===== config.mk =====
export PLATFORM = asap7
export DESIGN_NAME = lc3_agu
export DESIGN_NICKNAME = d
export VERILOG_FILES = /design/src/rtl/lc3_agu_pkg.sv /design/src/rtl/lc3_agu_sext.sv /design/src/rtl/lc3_agu.sv
export SDC_FILE = /design/constraint.sdc
export NUM_CORES = 1
export LEC_CHECK = 0
export BUFFER_PORTS_ARGS = -buffer_cell BUFx2_ASAP7_75t_R
export CAP_MARGIN = 10
export CORE_MARGIN = 1
export CORE_UTILIZATION = 52
export CORNER = TC
export DETAILED_ROUTE_END_ITERATION = 6
export GPL_ROUTABILITY_DRIVEN = 1
export PLACE_DENSITY_LB_ADDON = 0.05
export SKIP_CTS_REPAIR_TIMING = 1
export SLEW_MARGIN = 20
export SYNTH_ARGS = -nofsm -noshare
export SYNTH_HDL_FRONTEND = slang
export SYNTH_SLANG_ARGS = --single-unit

===== constraint.sdc =====
# times in ps, capacitances in fF
create_clock -name clk -period 460 [get_ports clk]
set_clock_uncertainty 10 [all_clocks]
set_input_delay 69 -clock clk [delete_from_list [all_inputs] [get_ports clk]]
set_output_delay 69 -clock clk [all_outputs]
set_load 2 [all_outputs]

===== src/rtl/lc3_agu_pkg.sv =====
// Shared types and constants for the LC-3 address generation unit.
// Nothing here depends on the LC3_AGU_ACV_EN build option.
package lc3_agu_pkg;

    typedef enum logic [2:0] {
        IDLE     = 3'd0,
        CALC     = 3'd1,
        IND_REQ  = 3'd2,
        IND_WAIT = 3'd3,
        DONE     = 3'd4
    } agu_state_t;

    localparam logic [1:0] ADDR2_ZERO  = 2'd0;
    localparam logic [1:0] ADDR2_OFF6  = 2'd1;
    localparam logic [1:0] ADDR2_OFF9  = 2'd2;
    localparam logic [1:0] ADDR2_OFF11 = 2'd3;

    localparam logic [15:0] SYS_LIMIT_DEF = 16'h3000;
    localparam logic [15:0] DEV_BASE_DEF  = 16'hFE00;

endpackage


===== src/rtl/lc3_agu_sext.sv =====
// ADDR2 mux: picks the IR offset field and sign-extends it to WIDTH.
// Assumes WIDTH is at least 12.
module lc3_agu_sext
    import lc3_agu_pkg::*;
#(
    parameter int WIDTH = 16
) (
    input  logic [10:0]      field,
    input  logic [1:0]       sel,
    output logic [WIDTH-1:0] offset
);

    // Offset selection and sign extension
    always_comb begin
        offset = {WIDTH{1'b0}};
        case (sel)
            ADDR2_ZERO:  offset = {WIDTH{1'b0}};
            ADDR2_OFF6:  offset = {{(WIDTH-6){field[5]}}, field[5:0]};
            ADDR2_OFF9:  offset = {{(WIDTH-9){field[8]}}, field[8:0]};
            ADDR2_OFF11: offset = {{(WIDTH-11){field[10]}}, field[10:0]};
            default:     offset = {WIDTH{1'b0}};
        endcase
    end

endmodule


===== src/rtl/lc3_agu.sv =====
// LC-3 AGU: registered base + offset adder with optional memory-indirect hop.
// Define LC3_AGU_ACV_EN to compile in the user-mode access-control check.
module lc3_agu
    import lc3_agu_pkg::*;
#(
    parameter int               WIDTH     = 16,
    parameter logic [WIDTH-1:0] SYS_LIMIT = WIDTH'(SYS_LIMIT_DEF),
    parameter logic [WIDTH-1:0] DEV_BASE  = WIDTH'(DEV_BASE_DEF)
) (
    input  logic             clk,
    input  logic             rst_n,
    input  logic             req_valid,
    output logic             req_ready,
    input  logic [15:0]      ir,
    input  logic [WIDTH-1:0] pc,
    input  logic [WIDTH-1:0] base,
    input  logic             addr1_sel,
    input  logic [1:0]       addr2_sel,
    input  logic             indirect,
    input  logic             priv,
    output logic             out_valid,
    input  logic             out_ready,
    output logic [WIDTH-1:0] out_addr,
    output logic             out_acv,
    output logic             mem_req,
    output logic [WIDTH-1:0] mem_addr,
    input  logic             mem_gnt,
    input  logic             mem_rvalid,
    input  logic [WIDTH-1:0] mem_rdata
);

    agu_state_t       state_r, state_n;
    logic [10:0]      field_r;
    logic [WIDTH-1:0] pc_r;
    logic [WIDTH-1:0] base_r;
    logic             addr1_sel_r;
    logic [1:0]       addr2_sel_r;
    logic             indirect_r;
    logic             capture_s;

    logic             req_ready_r, req_ready_n;
    logic             out_valid_r, out_valid_n;
    logic [WIDTH-1:0] out_addr_r, out_addr_n;
    logic             out_acv_r, out_acv_n;
    logic             mem_req_r, mem_req_n;
    logic [WIDTH-1:0] mem_addr_r, mem_addr_n;

    logic [WIDTH-1:0] offset_s;
    logic [WIDTH-1:0] sum_s;
    logic             ptr_acv_s;
    logic             rd_acv_s;
    logic             unused_ir_s;

    assign unused_ir_s = ^ir[15:11];

    lc3_agu_sext #(.WIDTH(WIDTH)) u_sext (
        .field  (field_r),
        .sel    (addr2_sel_r),
        .offset (offset_s)
    );

    // Wraps modulo 2^WIDTH; the carry-out is intentionally dropped
    assign sum_s = (addr1_sel_r ? base_r : pc_r) + offset_s;

`ifdef LC3_AGU_ACV_EN
    logic priv_r;

    // Privilege captured with the rest of the request
    always_ff @(posedge clk or negedge rst_n) begin
        if (!rst_n) begin
            priv_r <= 1'b0;
        end else if (capture_s) begin
            priv_r <= priv;
        end else begin
            priv_r <= priv_r;
        end
    end

    // User mode may touch neither system space nor device space
    always_comb begin
        ptr_acv_s = priv_r && ((sum_s < SYS_LIMIT) || (sum_s >= DEV_BASE));
        rd_acv_s  = priv_r && ((mem_rdata < SYS_LIMIT) || (mem_rdata >= DEV_BASE));
    end
`else
    logic unused_cfg_s;

    assign unused_cfg_s = ^{priv, SYS_LIMIT, DEV_BASE};
    assign ptr_acv_s    = 1'b0;
    assign rd_acv_s     = 1'b0;
`endif

    // Next-state and next-output decode
    always_comb begin
        state_n     = state_r;
        capture_s   = 1'b0;
        req_ready_n = req_ready_r;
        out_valid_n = out_valid_r;
        out_addr_n  = out_addr_r;
        out_acv_n   = out_acv_r;
        mem_req_n   = mem_req_r;
        mem_addr_n  = mem_addr_r;
        case (state_r)
            IDLE: begin
                if (req_valid) begin
                    capture_s   = 1'b1;
                    req_ready_n = 1'b0;
                    state_n     = CALC;
                end else begin
                    req_ready_n = 1'b1;
                end
            end
            CALC: begin
                // A violating pointer is reported as-is and never dereferenced
                if (!indirect_r || ptr_acv_s) begin
                    out_addr_n = sum_s;
                    out_acv_n  = ptr_acv_s;
                    state_n    = DONE;
                end else begin
                    mem_req_n  = 1'b1;
                    mem_addr_n = sum_s;
                    state_n    = IND_REQ;
                end
            end
            IND_REQ: begin
                if (mem_gnt) begin
                    mem_req_n = 1'b0;
                    state_n   = IND_WAIT;
                end else begin
                    mem_req_n = 1'b1;
                end
            end
            IND_WAIT: begin
                if (mem_rvalid) begin
                    out_addr_n = mem_rdata;
                    out_acv_n  = rd_acv_s;
                    state_n    = DONE;
                end else begin
                    state_n = IND_WAIT;
                end
            end
            DONE: begin
                // First DONE cycle raises out_valid; handshake happens after
                if (!out_valid_r) begin
                    out_valid_n = 1'b1;
                end else if (out_ready) begin
                    out_valid_n = 1'b0;
                    req_ready_n = 1'b1;
                    state_n     = IDLE;
                end else begin
                    out_valid_n = 1'b1;
                end
            end
            default: begin
                state_n     = IDLE;
                req_ready_n = 1'b1;
                out_valid_n = 1'b0;
                mem_req_n   = 1'b0;
            end
        endcase
    end

    // State and output registers
    always_ff @(posedge clk or negedge rst_n) begin
        if (!rst_n) begin
            state_r     <= IDLE;
            req_ready_r <= 1'b1;
            out_valid_r <= 1'b0;
            out_addr_r  <= {WIDTH{1'b0}};
            out_acv_r   <= 1'b0;
            mem_req_r   <= 1'b0;
            mem_addr_r  <= {WIDTH{1'b0}};
        end else begin
            state_r     <= state_n;
            req_ready_r <= req_ready_n;
            out_valid_r <= out_valid_n;
            out_addr_r  <= out_addr_n;
            out_acv_r   <= out_acv_n;
            mem_req_r   <= mem_req_n;
            mem_addr_r  <= mem_addr_n;
        end
    end

    // Request capture registers
    always_ff @(posedge clk or negedge rst_n) begin
        if (!rst_n) begin
            field_r     <= 11'd0;
            pc_r        <= {WIDTH{1'b0}};
            base_r      <= {WIDTH{1'b0}};
            addr1_sel_r <= 1'b0;
            addr2_sel_r <= 2'd0;
            indirect_r  <= 1'b0;
        end else if (capture_s) begin
            field_r     <= ir[10:0];
            pc_r        <= pc;
            base_r      <= base;
            addr1_sel_r <= addr1_sel;
            addr2_sel_r <= addr2_sel;
            indirect_r  <= indirect;
        end else begin
            field_r     <= field_r;
            pc_r        <= pc_r;
            base_r      <= base_r;
            addr1_sel_r <= addr1_sel_r;
            addr2_sel_r <= addr2_sel_r;
            indirect_r  <= indirect_r;
        end
    end

    assign req_ready = req_ready_r;
    assign out_valid = out_valid_r;
    assign out_addr  = out_addr_r;
    assign out_acv   = out_acv_r;
    assign mem_req   = mem_req_r;
    assign mem_addr  = mem_addr_r;

endmodule


# --- Word level (Yosys, flattened, before mapping) ---
# Cells that the tools add are included.
totals:
  reg_bits: 86
  input_bits: 75
  output_inout_bits: 36
  wordCells: 68
op_classes:
  n_addsub: 1
  eq_ne: 14
  muxes: 27
  bitwise_logic: 2
  n_reduce_logical: 11
ops:
  columns: ["op", "n"]
  rows:
  - ["16-bit case mux with 4 select lines", 1]
  - ["16-bit two-way mux", 3]
  - ["16-bit case mux with 2 select lines", 1]
  - ["3-bit two-way mux", 6]
  - ["16-bit adder", 1]
  - ["3-bit case mux with 5 select lines", 1]
  - ["2-bit != test, second input constant", 7]
  - ["1-bit two-way mux", 11]
  - ["3-bit by 2-bit == test with 1-bit output, second input constant", 2]
  - ["1-bit case mux with 3 select lines", 2]
  - ["3-bit AND reduction", 2]
  - ["3-bit OR reduction", 2]
  - ["2-bit == test, second input constant", 2]
  - ["1-bit case mux with 2 select lines", 2]
  - ["2-bit AND reduction", 2]
  - ["4-bit AND reduction", 1]
  - ["4-bit OR reduction", 1]
  - ["3-bit by 1-bit == test with 1-bit output, second input constant", 1]
  - ["3-bit == test, second input constant", 1]
  - ["3-bit logical NOT", 1]
  - ["2-bit by 1-bit == test with 1-bit output, second input constant", 1]
  - ["2-bit logical NOT", 1]
  - ["1-bit inverter", 2]
  - ["2-bit nonzero test", 1]

# --- Logic depth before layout (Yosys ltp) ---
# Gate-level depths: netlist of run 1.
logic_depth:
  depth_word: 5
  depth_mapped: 14

# --- By module ---
# Synthesis of run 1 repeated with hierarchy kept, for this count alone.
unflattened:
  cells_unflattened: 565
  area_unflattened_um2: 77.945
by_module_without_submodules:
  columns: ["module", "n_inst", "cells_each", "area_per_inst_um2", "seq_area_each_um2"]
  rows:
  - ["lc3_agu", 1, 540, 75.758, 32.222]
  - ["lc3_agu_sext", 1, 25, 2.187, 0.000]

# --- Worst setup path after synthesis of run 1 ---
# No wires, ideal clock.
synth_path:
  path_type: "flip-flop to flip-flop"
  start: "register addr2_sel_r[0]"
  end: "register out_addr_r[12] (netlist: out_addr[12])"
  arrival_ps: 480.0
  required_ps: 441.5
  slack_ps: -38.5
  path_stages_with_launch: 15
  synth_period_minus_slack_ps: 498.5
  path_cell_list: "DFFASRHQNx1 BUFx3 AO21x1 AO211x2 INVx1 FAx1 OR4x1 OA31x2 AND2x2 OA221x2 OA22x2 OA211x2 OA31x2 OR4x1 OA211x2"
synth_between:
  elab_chain_len: 5
synth_lines:
  columns: ["item", "line", "source"]
  rows:
  - ["start, declared", "lc3_agu.sv:37", "logic [1:0] addr2_sel_r;"]
  - ["start signal, assigned", "lc3_agu.sv:197", "addr2_sel_r <= addr2_sel;"]
  - ["start signal, assigned", "lc3_agu.sv:204", "addr2_sel_r <= addr2_sel_r;"]
  - ["2-bit == test (tied with other cells)", "lc3_agu_sext.sv:16", "case (sel)"]
  - ["16-bit case mux with 4 select lines *", "lc3_agu_sext.sv:16", null]
  - ["16-bit adder *", "lc3_agu.sv:63", "assign sum_s = (addr1_sel_r ? base_r : pc_r) + offset_s;"]
  - ["16-bit two-way mux *", "lc3_agu.sv:114", "if (!indirect_r || ptr_acv_s) begin"]
  - ["16-bit case mux with 2 select lines *", "lc3_agu.sv:102", "case (state_r)"]
  - ["end signal, assigned", "lc3_agu.sv:168", "out_addr_r <= {WIDTH{1'b0}};"]
  - ["end signal, assigned", "lc3_agu.sv:176", "out_addr_r <= out_addr_n;"]
  - ["end, declared", "lc3_agu.sv:43", "logic [WIDTH-1:0] out_addr_r, out_addr_n;"]
# Every way passes the cells marked *; elsewhere a longest branch is shown, timed or not. The select of a mux whose other input is x is not followed.
# A chain may end at the register's enable or synchronous reset.

# --- Final worst setup path of run 1 ---
layout_path:
  start: "register addr1_sel_r"
  end: "register out_addr_r[12] (netlist: out_addr[12])"
layout_between:
  elab_chain_len: 4
layout_lines:
  columns: ["item", "line", "source"]
  rows:
  - ["start, declared", "lc3_agu.sv:36", "logic addr1_sel_r;"]
  - ["start signal, assigned", "lc3_agu.sv:196", "addr1_sel_r <= addr1_sel;"]
  - ["start signal, assigned", "lc3_agu.sv:203", "addr1_sel_r <= addr1_sel_r;"]
  - ["16-bit two-way mux", "lc3_agu.sv:63", null]
  - ["16-bit adder", "lc3_agu.sv:63", null]
  - ["16-bit two-way mux", "lc3_agu.sv:114", null]
  - ["16-bit case mux with 2 select lines", "lc3_agu.sv:102", null]
# No other way between the ends. The select of a mux whose other input is x is not followed.

==> results of run 1 <==
[metrics by stage]
| stage | setup TNS (ps) | setup WS [ps] | area, µm² | std cells | power [µW] |
|---|---|---|---|---|---|
| floorplan | -89.1 | -35.4 | 81.6 | 652 | 1510 |
| global placement | -215 | -34.7 | 92.1 | 846 | 1710 |
| detailed placement | -304 | -42.8 | 92.1 | 846 | 1730 |
| CTS | -359 | -48.9 | 94.0 | 862 | 1870 |
| global route | -254 | -40.3 | 94.8 | 869 | 1970 |
| finish | -130 | -28.7 | 94.8 | 869 | 1890 |
[worst max-delay path, cell delays in order (launching register included)]
cell         delay, ps
DFFASRHQNx1         63
BUFx3               28
AND2x4              22
AO211x2             25
INVx2               11
FAx1                25
BUFx3               29
OR2x2               23
OA22x2              31
OA221x2             40
OR3x1               32
OA211x2             42
OA31x2              29
OR4x1               37
OA211x2             36
[metal layers]
layer | part of all wire, % | vias to the layer above | routed length [µm]
M2 | 40 | 3091 | 618
M3 | 47 | 330 | 714
M5 | 2.9 | 0 | 45
M6 | 0 | 0 | 0
M7 | 0 | - | 0
M4 | 10 | 49 | 154
M1 | - | 2253 | -
[kinds of logic after synthesis]
group / Yosys count
AO/OA/AOI/OAI: 186
XOR/XNOR: 25
adder cells (fa/ha/maj): 5
buffers and inverters: 81
flip-flops: 85
other: 2
AND/OR/NAND/NOR: 184
[sequential cells by signal (all words and copies together) (netlist names)]
register	flops
base_r	16
mem_addr	16
out_addr	16
pc_r	16
field_r	11
state_r	3
addr2_sel_r	2
addr1_sel_r	1
indirect_r	1
mem_req	1
out_valid	1
req_ready	1
[layout make-up]
cell class	instances	area, µm²	share of cell area, %
clock inverters	2	0.160	0.169
clock buffers	14	1.72	1.82
flip-flops and latches	85	32.2	34.0
multi-input cells	400	41.1	43.4
tie cells	86	3.76	3.97
inverters	52	2.32	2.45
well taps	90	2.62	2.77
repair buffers	140	10.8	11.4
[cell usage in the layout (no fill, tap or decap), types with 7 or more instances in the layout]
cell type    instances
AND2x2              29
AND3x1              14
AND4x1               8
AO21x1             102
AOI21x1             11
BUFx2              103
BUFx3               37
BUFx4                9
DFFASRHQNx1         85
INVx1               50
NAND2x1             18
NOR2x1              66
OA211x2             16
OA21x2              20
OA22x2               7
OAI21x1              9
OR2x2               21
OR3x1               15
OR4x1                8
TIEHIx1             85
XNOR2x2             13
XOR2x2              12
[how the worst max path moves through the flow]
stage | start | end | slack [ps] | depth (start not counted)
after CTS | addr1_sel_r | mem_addr[12] | -49 | 13
after floorplan | addr2_sel_r[0] | out_addr[12] | -35 | 14
after global routing | addr1_sel_r | out_addr[12] | -40 | 14
after global placement | addr1_sel_r | out_addr[12] | -35 | 13
after detailed placement | addr1_sel_r | mem_addr[12] | -43 | 13
final | addr1_sel_r | out_addr[12] | -29 | 14
[power by group]
group          leakage [µW]  internal, µW  switching, µW
sequential           0.0149           374           77.9
clock               0.00234          69.9           72.3
combinational        0.0472           666            632
total                0.0644          1110            783
==> impl_metrics.csv, run 1 <==
group,metric,value,unit
power,peakVddDrop,4.40,mV
clock_tree,cts.sinks,85,
clock_tree,insertion_delay,66,ps
timing,setup_violations,9,
power,power.density,20000,nW/µm²
logic_synthesis,yosys.area_share.adder,0.936,%
clock_tree,clockRootBuffer,"BUFx4",
clock_tree,cts.htree.levels,3,
logic_synthesis,synthSimpleGateAreaFrac,21.2,%
timing,drv_slew,0,
placed_design,dp_hpwl,1180,µm
floorplan,ios,111,
global_route,grt_pass1_wl,2500,µm
worst_setup_path,crit_fanout,4,
floorplan,fp.dieW,14.2,µm
min_path,hp-start,"ir[10]",
logic_synthesis,synthTopCellsByCount,"104 x AO21x1, 85 x DFFASRHQNx1, 66 x NOR2x1, 51 x INVx1, 30 x AND2x2",
detailed_routing,drt_iter0_markers,150,
floorplan,start_util,52.5,%
timing,fmax,2050,MHz
timing,holdWs,9.67,ps
clock_tree,cts_buffers,9,
logic_synthesis,yosysTopAreaCellShare,41.4,%
timing,max_slew.worst_pin.slew,264,ps
finish,drive_gt1_share,38.0,%
run_status,violations,"negative setup slack",
global_route,grt-ovfl-total,0,
timing,fin_crit_sh,106,%
timing,period_needed,489,ps
floorplan,dieArea,203,µm²
logic_synthesis,synthFlopType,"DFFASRHQNx1",
finish,n_fill_cell,873,
clock_tree,cts.path.max_buffers,2,
global_route,use_m3,18.5,%
power,leakagePower,0.0644,µW
timing,hold_viol,0,
placed_design,port-buffer-count,103,
detailed_routing,drc,0,
logic_synthesis,synthCells,568,
logic_synthesis,syn_area_per_cell,0.137,µm²
worst_setup_path,r2r_setup_slack,-29,ps
global_route,first_global_vias,5470,
logic_synthesis,ys_seq_area_share,41.4,%
finish,fin_util,63.9,%
global_route,grt_max_degree,96,
logic_synthesis,synth-seq-cells,85,
finish,syn2layout_area_growth,21.7,%
logic_synthesis,ys_types,40,
detailed_routing,wl_per_cell,1.76,µm
run_status,status,"finished with violations",
logic_synthesis,yosys_warnings,1,
detailed_routing,ant_nets,0,
detailed_routing,dr.pass1.iters,4,
floorplan,die_h,14.2,µm
logic_synthesis,synth_comb_area_leader,"compound AO/OA/AOI/OAI gates",
worst_setup_path,endpoint_kind,"flop",
logic_synthesis,async_flop_share,100,%
logic_synthesis,synth_area_leader_cell,"DFFASRHQNx1",
timing,slew_headroom,17.4,%
worst_setup_path,start_kind,"flop",
floorplan,fp-row-count,45,
worst_setup_path,rr_endpoint,"out_addr[12]",
logic_synthesis,synth-xor-area-share,5.15,%
global_route,grtUsageTotal,9.66,%
min_path,hp-class,"in2reg",
worst_setup_path,required,509,ps
floorplan,core_area,148,µm²
detailed_routing,via_per_inst,6.59,
logic_synthesis,synth_area_leaders,"DFFASRHQNx1 41%, AO21x1 12%, NOR2x1 7.4%",
flow_run,max_cap_violations,0,
detailed_routing,drt-total-wl,1530,µm
logic_synthesis,syn_area,77.9,µm²
worst_setup_path,critPathKind,"reg2reg",
worst_setup_path,r2r-start,"addr1_sel_r",
detailed_routing,vias,5723,
logic_synthesis,synth_most_common_cell,"AO21x1",
global_route,top_usage_layer,"M2",
placed_design,gp_congestion,0.555,
timing,fin_ws,-28.7,ps
finish,nets,850,
worst_setup_path,arrival,538,ps
finish,insertedDiodeCount,0,
global_route,grtUsagem2,22.9,%
logic_synthesis,synth_compound_area_share,25.4,%
clock_tree,clkTransAtPathRegs,27,ps
worst_setup_path,r2r_cells,14,
timing,rsz0062_at_grt,"yes",
min_path,min_path_cells,2,
global_route,grt_use_m4,3.13,%
clock_tree,cts_tree,"built",
min_path,holdPathEnd,"field_r[10]",
No activity file was read; power rests on OpenSTA's default activity.
==> run 2, diff against run 1 <==
--- a/config.mk
+++ b/config.mk
@@ -13,7 +13,9 @@
 export DETAILED_ROUTE_END_ITERATION = 6
 export GPL_ROUTABILITY_DRIVEN = 1
 export PLACE_DENSITY_LB_ADDON = 0.05
+export RECOVER_POWER = 25
 export SKIP_CTS_REPAIR_TIMING = 1
+export SKIP_LAST_GASP = 1
 export SLEW_MARGIN = 20
 export SYNTH_ARGS = -nofsm -noshare
 export SYNTH_HDL_FRONTEND = slang
==> run 2 against run 1 <==
  * The flow still finishes with violations (negative setup slack)
  * Global-route usage stayed put
  * Critical endpoint unchanged
  * Cell count stayed put
  * Critical path depth stayed put
  * Via count is 0.24% higher
  * Largest cell class unchanged
  * Maximum frequency hardly changed
  * Worst hold slack stayed put
  * Register-to-register slack hardly changed
  * Routed wire length hardly changed
  * Critical path type unchanged
==> impl_metrics.csv, run 2 (synthesized netlist as in run 1, its figures left out) <==
group,metric,value,unit
clock_tree,cts.path.max_buffers,2,
floorplan,fp.dieW,14.2,µm
placed_design,dp_hpwl,1180,µm
flow_run,max_cap_violations,0,
detailed_routing,drt_iter0_markers,160,
floorplan,start_util,52.5,%
min_path,hp-class,"in2reg",
clock_tree,cts_buffers,9,
clock_tree,cts.htree.levels,3,
detailed_routing,via_per_inst,6.60,
floorplan,die_h,14.2,µm
floorplan,ios,111,
timing,fmax,2050,MHz
finish,syn2layout_area_growth,21.7,%
finish,final_cell_mix,"104 x BUFx2, 102 x AO21x1, 85 x DFFASRHQNx1, 85 x TIEHIx1, 66 x NOR2x1",
clock_tree,cts_tree,"built",
worst_setup_path,crit_chain,"BUFx3, AND2x4, AO211x2, INVx2, FAx1, BUFx3, OR2x2, OA22x2, OA221x2, OR3x1, OA211x2, OA31x2, OR4x1, OA211x2",
worst_setup_path,cp_slowest_stage_delay,63,ps
run_status,violations,"negative setup slack",
timing,drv_slew,0,
finish,insertedDiodeCount,0,
clock_tree,clkTransAtPathRegs,27,ps
floorplan,dieArea,203,µm²
power,finalPower,1890,µW
timing,fin_crit_sh,106,%
worst_setup_path,critPathKind,"reg2reg",
global_route,first_global_vias,5470,
placed_design,port-buffer-count,103,
run_status,status,"finished with violations",
clock_tree,clockRootBuffer,"BUFx4",
timing,fin_ws,-28.7,ps
detailed_routing,drt-total-wl,1530,µm
finish,nets,850,
timing,period_needed,489,ps
clock_tree,cts.sinks,85,
timing,setup_violations,9,
worst_setup_path,crit_fanout,4,
timing,setup_tns,-130,ps
power,peakVddDrop,4.40,mV
power,power.density,20000,nW/µm²
worst_setup_path,required,509,ps
clock_tree,insertion_delay,66,ps
global_route,grt_max_degree,96,
global_route,grt_pass1_wl,2500,µm
timing,slew_headroom,1.59,%
floorplan,core_area,148,µm²
detailed_routing,vias,5737,
detailed_routing,dr.pass1.iters,4,
global_route,grt-ovfl-total,0,
worst_setup_path,arrival,538,ps
timing,max_slew.worst_pin.slew,315,ps
finish,drive_gt1_share,38.0,%
placed_design,gp_congestion,0.555,
finish,layout_commonest_cell,"BUFx2",
detailed_routing,wl_per_cell,1.77,µm
worst_setup_path,start_kind,"flop",
worst_setup_path,crit_slowest_cell,"DFFASRHQNx1",
power,leakagePower,0.0644,µW
detailed_routing,ant_nets,0,
timing,hold_viol,0,
global_route,grtUsageTotal,9.66,%
timing,rsz0062_at_grt,"yes",
floorplan,fp-row-count,45,
worst_setup_path,endpoint_kind,"flop",
detailed_routing,drc,0,
[run 2: per-stage QoR]
stage / hold slack (ps) / util (%) / setup WS [ps] / instances / cell area (µm²)
after detailed placement: 48.1 / 62.1 / -42.8 / 846 / 92.1
after floorplan: 32.3 / - / -35.4 / 652 / 81.6
after global placement: 46.9 / 62.1 / -34.7 / 846 / 92.1
final: 9.67 / 63.9 / -28.7 / 869 / 94.7
after CTS: 8.16 / 63.4 / -48.9 / 862 / 94.0
after global routing: 4.73 / 63.9 / -40.3 / 869 / 94.7
[run 2: layout make-up]
cell class	instances	area, µm²
Clock buffer	14	1.72
Clock inverter	2	0.160
Fill cell	873	53.5
Inverter	52	2.32
Multi-Input combinational cell	400	41.1
Sequential cell	85	32.2
Tap cell	90	2.62
Tie cell	86	3.76
Timing Repair Buffer	140	10.8
[run 2: final timing paths]
kind                                    from      endpoint  slack, ps  depth (start not counted)
worst max-delay path             addr1_sel_r  out_addr[12]        -29                         14
worst min-delay path                  ir[10]   field_r[10]         10                          2
worst min register to register  out_addr[13]  out_addr[13]         47                          1
min in group asynchronous              rst_n   out_addr[0]         40                          1
max in group asynchronous              rst_n    base_r[10]        262                          2
worst max register to register   addr1_sel_r  out_addr[12]        -29                         14
[run 2: per-layer routing]
| metal | share of wire, % | routed length, µm | GRT usage [%] |
|---|---|---|---|
| M3 | 47 | 714 | 18.5 |
| M6 | 0 | 0 | 0 |
| M4 | 10 | 154 | 3.13 |
| M5 | 2.9 | 45 | 2.89 |
| M7 | 0 | 0 | 0 |
| M2 | 40 | 619 | 22.9 |
[run 2: report_power, final]
group	switching [µW]	leakage (µW)	internal, µW	total [µW]
logic	632	0.0472	666	1300
registers	77.9	0.0149	374	452
clock network	72.3	0.00234	69.9	142
total	783	0.0644	1110	1890
[run 2: critical path: cells and delay by family (launching register included)]
kind | cells | cell delay, ps
adders and majority gates | 1 | 25
AOI/OAI and AO/OA | 6 | 202
and+or+nand+nor | 4 | 114
buffers and inverters | 3 | 68
DFF | 1 | 63
